[config.mk]
export PLATFORM = asap7
export DESIGN_NAME = mdio_master_cfg
export DESIGN_NICKNAME = d
export VERILOG_FILES = /design/src/rtl/mdio_master_cfg.sv
export SDC_FILE = /design/constraint.sdc
export NUM_CORES = 1
export LEC_CHECK = 0
export BUFFER_PORTS_ARGS = -buffer_cell BUFx4_ASAP7_75t_R
export CORE_MARGIN = 2
export CORE_UTILIZATION = 60
export CORNER = BC
export CTS_CLUSTER_DIAMETER = 5
export CTS_CLUSTER_SIZE = 40
export DETAILED_ROUTE_END_ITERATION = 16
export PLACE_DENSITY = 0.82
export SLEW_MARGIN = 20
export SYNTH_ARGS = -nofsm -noshare
export SYNTH_HDL_FRONTEND = slang
export SYNTH_SLANG_ARGS = --single-unit
[constraint.sdc]
# times in ps, capacitances in fF
create_clock -name clk -period 360 [get_ports clk]
set_clock_uncertainty 20 [all_clocks]
set_input_delay 18 -clock clk [delete_from_list [all_inputs] [get_ports clk]]
set_output_delay 18 -clock clk [all_outputs]
set_load 1 [all_outputs]
[src/rtl/mdio_master_cfg.sv]
// MDIO management master: serialises a 32-bit Clause 22 / Clause 45 frame
// onto MDC/MDIO with a configurable preamble and MDC divider, and captures
// read data plus a turnaround-error flag.
module mdio_master_cfg #(
  parameter int unsigned DIV     = 2,
  parameter int unsigned PRE_LEN = 32,
  parameter bit          C45_EN  = 1'b1
) (
  input  logic        clk,
  input  logic        reset,
  input  logic        mdio_start,
  input  logic [31:0] t_data,
  input  logic        mdio_in,
  output logic        mdc,
  output logic        mdio_oe,
  output logic        mdio_out,
  output logic [15:0] rd_data,
  output logic        data_rdy,
  output logic        busy,
  output logic        ta_err
);

  localparam int unsigned CW       = $clog2(2 * DIV);
  localparam logic [CW-1:0] CYC_RISE = CW'(DIV - 1);
  localparam logic [CW-1:0] CYC_LAST = CW'(2 * DIV - 1);
  localparam logic [5:0]    LAST_PRE = 6'(PRE_LEN - 1);

  typedef enum logic [2:0] {S_IDLE, S_PRE, S_HDR, S_TA, S_DATA} state_t;

  state_t        state;
  logic [CW-1:0] cyc;
  logic [5:0]    bit_cnt;
  logic [31:0]   shreg;
  logic [15:0]   rx;
  logic          rd_frame;

  logic st_c22;
  logic st_c45;
  logic req_ok;
  logic req_read;
  logic last_bit;

  // Classify the requested frame: legal or not, read or write-type
  always_comb begin
    st_c22   = (t_data[31:30] == 2'b01);
    st_c45   = (t_data[31:30] == 2'b00) && C45_EN;
    req_ok   = (st_c22 && ((t_data[29:28] == 2'b01) || (t_data[29:28] == 2'b10))) || st_c45;
    req_read = (st_c22 && (t_data[29:28] == 2'b10)) || (st_c45 && t_data[29]);
  end

  // Flag the final bit of the current frame section
  always_comb begin
    last_bit = 1'b0;
    case (state)
      S_PRE:   last_bit = (bit_cnt == LAST_PRE);
      S_HDR:   last_bit = (bit_cnt == 6'd13);
      S_TA:    last_bit = (bit_cnt == 6'd1);
      S_DATA:  last_bit = (bit_cnt == 6'd15);
      default: last_bit = 1'b0;
    endcase
  end

  // Frame sequencer: MDC generation, bit shifting and read capture
  always_ff @(posedge clk or negedge reset) begin
    if (!reset) begin
      state    <= S_IDLE;
      cyc      <= '0;
      bit_cnt  <= '0;
      shreg    <= '0;
      rx       <= '0;
      rd_frame <= 1'b0;
      mdc      <= 1'b0;
      mdio_oe  <= 1'b0;
      mdio_out <= 1'b1;
      rd_data  <= '0;
      data_rdy <= 1'b0;
      busy     <= 1'b0;
      ta_err   <= 1'b0;
    end else begin
      data_rdy <= 1'b0;
      if (state == S_IDLE) begin
        if (mdio_start && req_ok) begin
          shreg    <= t_data;
          rd_frame <= req_read;
          ta_err   <= 1'b0;
          busy     <= 1'b1;
          mdio_oe  <= 1'b1;
          mdc      <= 1'b0;
          cyc      <= '0;
          bit_cnt  <= '0;
          if (PRE_LEN == 0) begin
            state    <= S_HDR;
            mdio_out <= t_data[31];
          end else begin
            state    <= S_PRE;
            mdio_out <= 1'b1;
          end
        end
      end else if (cyc == CYC_RISE) begin
        // Rising MDC edge: the PHY's bit is sampled here
        mdc <= 1'b1;
        cyc <= cyc + 1'b1;
        if (rd_frame && (state == S_TA) && (bit_cnt == 6'd1)) ta_err <= mdio_in;
        if (rd_frame && (state == S_DATA)) rx <= {rx[14:0], mdio_in};
      end else if (cyc == CYC_LAST) begin
        // Bit boundary: MDC falls and the next bit is presented
        mdc <= 1'b0;
        cyc <= '0;
        if (state != S_PRE) shreg <= {shreg[30:0], 1'b0};
        if (last_bit) begin
          bit_cnt <= '0;
          case (state)
            S_PRE: begin
              state    <= S_HDR;
              mdio_out <= shreg[31];
            end
            S_HDR: begin
              state    <= S_TA;
              mdio_oe  <= !rd_frame;
              mdio_out <= rd_frame ? 1'b1 : shreg[30];
            end
            S_TA: begin
              state    <= S_DATA;
              mdio_out <= rd_frame ? 1'b1 : shreg[30];
            end
            default: begin
              state    <= S_IDLE;
              busy     <= 1'b0;
              mdio_oe  <= 1'b0;
              mdio_out <= 1'b1;
              if (rd_frame) begin
                rd_data  <= rx;
                data_rdy <= 1'b1;
              end
            end
          endcase
        end else begin
          bit_cnt <= bit_cnt + 6'd1;
          if (state == S_PRE) mdio_out <= 1'b1;
          else if (rd_frame && ((state == S_TA) || (state == S_DATA))) mdio_out <= 1'b1;
          else mdio_out <= shreg[30];
        end
      end else begin
        cyc <= cyc + 1'b1;
      end
    end
  end

endmodule

After elaboration in Yosys (flattened, before gate mapping) --
Cells that the tools add are included.
Operators by class: shifts and indexed selects 0, add/subtract/negate cells 2, mux-type cells 53, reduce and logical (&&, ||, !) cells 34, bitwise operators 3, $mul 0, div/mod/pow operators 0, equal/unequal tests 18, order comparisons 0
Operator list (count):
- 32-bit 2-to-1 mux | 5
- 1-bit 2-to-1 mux | 30
- 6-bit 2-to-1 mux | 5
- 3-bit 2-to-1 mux | 5
- 6-bit by 4-bit equality test with 1-bit output, second input constant | 2
- 5-bit AND reduction | 2
- 2-bit nonzero test | 5
- 3-bit one-hot mux with 3 select lines | 1
- 3-bit AND reduction | 3
- 1-bit logical AND | 8
- 2-bit 2-to-1 mux | 4
- 4-bit AND reduction | 2
- 6-bit by 1-bit adder with 6-bit output, second input constant | 1
- 2-bit by 1-bit equality test with 1-bit output, second input constant | 3
- 3-bit by 2-bit equality test with 1-bit output, second input constant | 2
- 6-bit by 1-bit equality test with 1-bit output, second input constant | 1
- 6-bit by 5-bit equality test with 1-bit output, second input constant | 1
- 2-bit by 1-bit != test with 1-bit output, second input constant | 3
- 6-bit AND reduction | 1
- 2-bit equality test, second input constant | 2
- 1-bit logical OR | 4
- 1-bit one-hot mux with 2 select lines | 2
- 1-bit one-hot mux with 4 select lines | 1
- 2-bit AND reduction | 2
- other kinds (12) | 15
Word-level totals: memories kept 0, output and inout port bits 22, bits in writable memories 0, input bits 36, register bits 82, memory bits (read-only) 0, bits in latches 0, word-level logic and storage cells 123

Longest topological paths before layout --
Gate-level depths: netlist (run 1).
word-level depth 9, gate-level depth with buffers 9, mapped depth without buffers 6

Worst setup path after synthesis (run 1) --
OpenSTA, ideal clock, no wires.
path kind reg-to-reg, start point reg state[1], end point reg bit_cnt[5], slack 111.6 ps, cell stages (with the launch flop) 10, period minus slack after synthesis 248.4 ps, buffers on the path 3, library setup time 14.6 ps, required time 325.4 ps, arrival time 213.8 ps, cell sequence DFFASRHQNx1 > BUFx6f > AND3x1 > BUFx3 > AND3x4 > AO32x1 > BUFx3 > AND4x1 > AND4x1 > AO21x2
Between the ends: cells in the longest elaborated chain, start to end 6, elaborated cells on any way between the ends 14, those cells by class eq/ne: 6; mux: 5; reduce/logical: 3
RTL lines:
- start: declaration | RTL line 30 | state_t state;
- start signal: assignment | RTL line 66 | state <= S_IDLE;
- start signal: assignment | RTL line 92 | state <= S_HDR;
- start signal: assignment | RTL line 95 | state <= S_PRE;
- 3-bit equality test, or another cell as far along | RTL line 54 | case (state)
- 1-bit one-hot mux with 4 select lines | RTL line 54
- 6-bit 2-to-1 mux | RTL line 110 | if (last_bit) begin
- 6-bit 2-to-1 mux | RTL line 105 | end else if (cyc == CYC_LAST) begin
- 6-bit 2-to-1 mux | RTL line 99 | end else if (cyc == CYC_RISE) begin
- 6-bit 2-to-1 mux | RTL line 81 | if (state == S_IDLE) begin
- end signal: assignment | RTL line 138 | bit_cnt <= bit_cnt + 6'd1;
- end: declaration | RTL line 32 | logic [5:0] bit_cnt;
Several ways; a longest one is shown, not always the timed one. The select of a mux whose other input is x is not followed. A chain may end at the register's enable or synchronous reset.

Worst setup path after layout (run 1) --
start point reg state[2], end point reg shreg[0]
Between the ends: cells in the longest elaborated chain, start to end 3, elaborated cells on any way between the ends 8, those cells by class eq/ne: 3; mux: 1; reduce/logical: 4
RTL lines:
- 3-bit by 1-bit != test with 1-bit output or 3-bit logical NOT (tied branches) | RTL line 109, 81
- 2-bit nonzero test (no source line), or another cell as far along
- 4-bit AND reduction (no source line)
- end signal: assignment | RTL line 83 | shreg <= t_data;
- end signal: assignment | RTL line 109 | if (state != S_PRE) shreg <= {shreg[30:0], 1'b0};
- end: declaration | RTL line 33 | logic [31:0] shreg;
Several ways; a longest one is shown, not always the timed one.

==> results of run 1 <==
==> sequential cells by signal, indices dropped and copies added (netlist names) <==
name and count:
rd_data 16, data_rdy 1, bit_cnt 6, shreg 32, cyc 2, mdio_out 1
rd_frame 1, ta_err 1, busy 1, rx 16, mdc 1, mdio_oe 1
state 3
==> metal layers <==
metal  vias to the layer above  global-route usage  part of all wire
M6                           0                   0                 0
M1                        1715                   -                 -
M5                           0              0.0303             0.048
M4                          46              0.0218             0.096
M3                         311               0.164              0.52
M2                        2536               0.167              0.33
M7                           -                   0                 0
==> layout make-up <==
class | count | area (um2) | area share
tap | 72 | 2.10 | 0.0268
tie | 82 | 3.59 | 0.0457
timing repair buffer | 139 | 12.0 | 0.152
multi-input combinational | 249 | 26.4 | 0.336
inverter | 39 | 1.71 | 0.0217
clock buffer | 12 | 1.30 | 0.0165
sequential | 82 | 31.1 | 0.396
clock inverter | 4 | 0.365 | 0.00465
==> report_power, final <==
| part | internal (mW) | total, mW | switching (mW) |
|---|---|---|---|
| Sequential | 0.400 | 0.485 | 0.0848 |
| Clock | 0.0922 | 0.218 | 0.126 |
| Combinational | 0.188 | 0.390 | 0.202 |
==> worst max-delay path, stage by stage, from the launching register on <==
cell and delay, ps:
DFFASRHQNx1 72, AND2x2 31, NAND2x1 35, AO32x1 46, OA21x2 47, AND3x1 23
BUFx2 14, AO21x1 10
==> metrics by stage <==
stage	std cells	total power, mW	setup slack [ps]
final	679	1.09	41.3
after global routing	679	1.13	35.0
after CTS	679	1.09	48.1
after detailed placement	585	0.857	56.5
after global placement	585	0.850	59.7
after floorplan	479	0.805	112
==> placed cells by master, fill, tap and decap left out, drive strengths merged <==
cell	count
OR2	2
AO32	4
NOR2	7
OAI21	5
TIEHI	82
OR5	2
AO21	21
AND2	23
OA22	1
AOI22	2
XOR2	1
INV	43
AOI211	1
OR3	1
NAND2	34
AND4	7
AOI21	64
DFFASRHQN	82
AND3	13
XNOR2	3
OA21	2
OA211	52
OR4	3
AND5	1
BUF	151
==> repair_timing <==
item                                    4_1_cts  5_1_grt
hold buffers                                 78        0
endpoints found under the hold margin       120        0
endpoints found under the setup margin        0        0
==> kinds of logic (layout without fill, tap and decap cells) <==
| family | Yosys count | in the layout | share of synthesized area |
|---|---|---|---|
| buffers and inverters | 66 | 194 | 0.0616 |
| AND/OR/NAND/NOR | 93 | 93 | 0.138 |
| flip-flops | 82 | 82 | 0.507 |
| XOR/XNOR | 4 | 4 | 0.0105 |
| other | 1 | 82 | 0.000714 |
| AO/OA/AOI/OAI | 152 | 152 | 0.281 |
==> worst max-delay path by stage <==
stage | cells past startpoint | end | start | slack (ps)
after global routing | 7 | shreg[0] | state[2] | 35
after global placement | 6 | shreg[25] | state[2] | 60
after floorplan | 9 | bit_cnt[5] | state[1] | 112
final | 7 | shreg[0] | state[2] | 41
after detailed placement | 6 | shreg[11] | state[2] | 57
after CTS | 7 | shreg[0] | state[2] | 48
==> results.tsv, run 1 <==
metric	value	unit
CP Max Fanout	32	
initial core utilization	0.628	
flop2flop setup slack	41	ps
CP required	376	ps
fillers	445	
Worst Hold End	bit_cnt[1]	
Critical R2R Capture	shreg[0]	
clock root cell	BUFx2	
CTS tree	built	
fmax	3140	MHz
Hold Path Depth	4	
Site Rows	36	
Ys Warns	1	
Synth top area share	0.507	
post-route ant nets	0	
top post-synthesis cells by count	DFFASRHQNx1, AOI21x1, OA211x2	
M3 wire len	647	um
FFs w/ async S/R, synth	1.00	
crit path capture type	register	
worst hold start	mdio_start	
Total GRT Usage	0.0785	
Layout area overhead	28.1	%
total number of vias	4608	
routed wire length	1.24	mm
post-layout util	0.804	
Ant. Diodes	0	
top-count cell post-synth	DFFASRHQNx1	
Worst VDD drop	4880	uV
worst path arrival time	335	ps
synthesized area	61.3	um2
Clock Path Buffers	2	
DR pass1 iterations	4	
post-route setup TNS	0	ps
leading area contributor after synthesis	DFFASRHQNx1	
Sinks on Clock Net	82	
post-synthesis register bit count	82	
max_cap viols	0	
GRT Residual Overflow	0	
sequential area share after synthesis	0.507	
clock slew at reported path FFs	31	ps
DR iter-0 viols	181	
Syn Area/Cell	0.154	um2
Slew Viols, Final	0	
Worst-Margin Slew	169	ps
Core ar.	97.6	um2
number of vias per cell	6.79	
first-pass GRT wire length	2.09	mm
Inserted Clock Buffers	9	
die footprint	199	um2
FF-to-FF path depth	7	
run status	finished, final reports clean	
leakage power	41.2	nW
final worst path period share	0.885	
DP Area	71.0	um2
CP startpoint kind	register	
share of cells above drive strength 1	0.397	
GPL Wtd Cong	0.550	
number of global-route vias before repair	4359	
ranking of synthesized cells by area	DFFASRHQNx1, AOI21x1, OA211x2	
IO Pins	58	
Final HPWL DP	789	um
RSZ-0062 raised after global routing	no	
Slew Limit Headroom	0.471	
postcts setup bufs	0	
nets	638	
DRC	0	
Main synth FF type	DFFASRHQNx1	
HP Class	in2reg	
die width	14.1	um
Clk Latency, worst-skew pair	49	ps
htree depth	3	
post-route cell area	78.5	um2
routed wire length per instance	1.83	um
M2 WL	416	um
critical path type	reg2reg	
final hold slack	2.76	ps
largest net degree at the start of global routing	82	
endpoints failing setup	0	
Final Hold Fails	0	
IO buf count	57	
routed length on M4	119	um
min Tclk post-route	319	ps
PwrDens	13900	nW/um2
Mapped Cells	398	
R2R Path Start	state[2]	
chip height	14.1	um
post-synth cell types	29	
Power figures use the tool's default switching activity.
==> run 2: changes to the inputs <==
--- a/config.mk
+++ b/config.mk
@@ -13,6 +13,7 @@
 export CTS_CLUSTER_SIZE = 40
 export DETAILED_ROUTE_END_ITERATION = 16
 export PLACE_DENSITY = 0.82
+export REMOVE_ABC_BUFFERS = 1
 export SLEW_MARGIN = 20
 export SYNTH_ARGS = -nofsm -noshare
 export SYNTH_HDL_FRONTEND = slang
==> results.tsv, run 2 (synthesis gave the netlist of run 1 again) <==
metric	value	unit
run status	finished, final reports clean	
combinational share of power	0.364	
HP Class	in2reg	
routed wire length	1.29	mm
clock share of power	0.188	
number of vias per cell	6.85	
die width	14.1	um
Reg with most FFs	shreg	
Slew Viols, Final	0	
IO buf count	57	
Ant. Diodes	0	
final hold slack	2.32	ps
R2R Path Start	state[2]	
Inserted Clock Buffers	9	
Worst VDD drop	5870	uV
Worst Setup SP	state[2]	
CP cell instances	AND2x2, NAND2x1, AO32x1, OA21x2, AND3x1, BUFx2, AO21x1	
Total GRT Usage	0.0797	
die footprint	199	um2
share of cells above drive strength 1	0.399	
Clk Latency, worst-skew pair	49	ps
Reg power frac	0.448	
DR pass1 iterations	4	
fmax	3120	MHz
flop2flop setup slack	40	ps
CTS tree	built	
Clock Path Buffers	2	
CP Max Fanout	32	
RSZ-0062 raised after global routing	no	
max_cap viols	0	
Top delay family on crit path	compound AO/OA/AOI/OAI gates	
post-layout util	0.805	
Critical R2R Capture	shreg[0]	
Site Rows	36	
largest net degree at the start of global routing	82	
min Tclk post-route	320	ps
first-pass GRT wire length	2.12	mm
Core ar.	97.6	um2
GPL Wtd Cong	0.551	
DR iter-0 viols	205	
post-route ant nets	0	
Final HPWL DP	817	um
Worst-Margin Slew	151	ps
total number of vias	4663	
GRT Residual Overflow	0	
Final Hold Fails	0	
critical path type	reg2reg	
biggest regs	shreg (32), rd_data (16), rx (16)	
Worst Setup EP	shreg[0]	
initial core utilization	0.628	
CP required	376	ps
Hold Path Depth	5	
P_sw	0.414	mW
FF-to-FF path depth	7	
DRC	0	
Stages on worst setup path	7	
Max stage delay on crit path	73	ps
Slew Limit Headroom	0.528	
leakage power	41.6	nW
nets	640	
worst path arrival time	336	ps
worst path bufs/invs	1	
switching share of power	0.381	
routed wire length per instance	1.90	um
fin cells	681	
endpoints failing setup	0	
clock slew at reported path FFs	31	ps
crit path capture type	register	
Sinks on Clock Net	82	
final worst path period share	0.890	
number of global-route vias before repair	4314	
IO Pins	58	
chip height	14.1	um
CP startpoint kind	register	
Layout area overhead	28.3	%
most common library cell in the layout ignoring fill and taps	BUFx2	
htree depth	3	
clock root cell	BUFx2	
CP max-delay cell	DFFASRHQNx1	
hold buffer count at cts	77	
placed insts	587	
max reg flops	32	
PwrDens	13800	nW/um2
most frequent cells in the layout	BUFx2, DFFASRHQNx1, TIEHIx1	
postcts setup bufs	0	
internal power	0.673	mW
fillers	472	
## run 2: final cells by class
type,count,area [um2],share of cell area
flip-flops and latches,82,31.1,0.395
multi-input cells,249,26.4,0.335
repair buffers,141,12.2,0.156
tie cells,82,3.59,0.0456
well taps,72,2.10,0.0267
inverters,39,1.71,0.0217
clock buffers,11,1.12,0.0143
clock inverters,5,0.408,0.00519
## run 2: metal layers
layer  vias to the layer above  routed length [um]  GRT usage
M1                        1719                   -          -
M2                        2559                 457      0.180
M3                         354                 658      0.162
M4                          31                 142     0.0240
M5                           0                  33     0.0228
M6                           0                   0          0
M7                           -                   0          0
## run 2: tightest hold or removal path: stages
cell	delay [ps]
BUFx4	15
AND3x4	20
AO21x1	15
NAND2x1	6
BUFx2	13
## run 2: power groups by stage
stage          clock network (mW)  registers, mW  logic (mW)
6_report                    0.204          0.487       0.396
5_1_grt                     0.215          0.492       0.415
4_1_cts                     0.205          0.484       0.389
3_5_place_dp                    0          0.493       0.371
3_3_place_gp                    0          0.492       0.363
2_1_floorplan                   0          0.480       0.310
## run 2: per-stage QoR
step	worst slack, ps	cell area [um2]	setup TNS (ps)	power (mW)
2_1_floorplan	-87.0	62.8	-2382	0.790
3_3_place_gp	60.3	71.3	0	0.855
3_5_place_dp	53.8	71.3	0	0.865
4_1_cts	44.8	78.6	0	1.08
5_1_grt	32.2	78.6	0	1.12
6_report	39.8	78.6	0	1.09
## run 2: how the worst min path moves through the flow
| stage | from | to | slack [ps] |
|---|---|---|---|
| final | mdio_start | rd_frame | 2 |
| after global routing | mdio_start | bit_cnt[1] | 1 |
| after CTS | mdio_in | ta_err | 0.09 |
| after detailed placement | shreg[29] | shreg[29] | 19 |
| after global placement | shreg[29] | shreg[29] | 18 |
| after floorplan | reset | mdio_out | -28 |
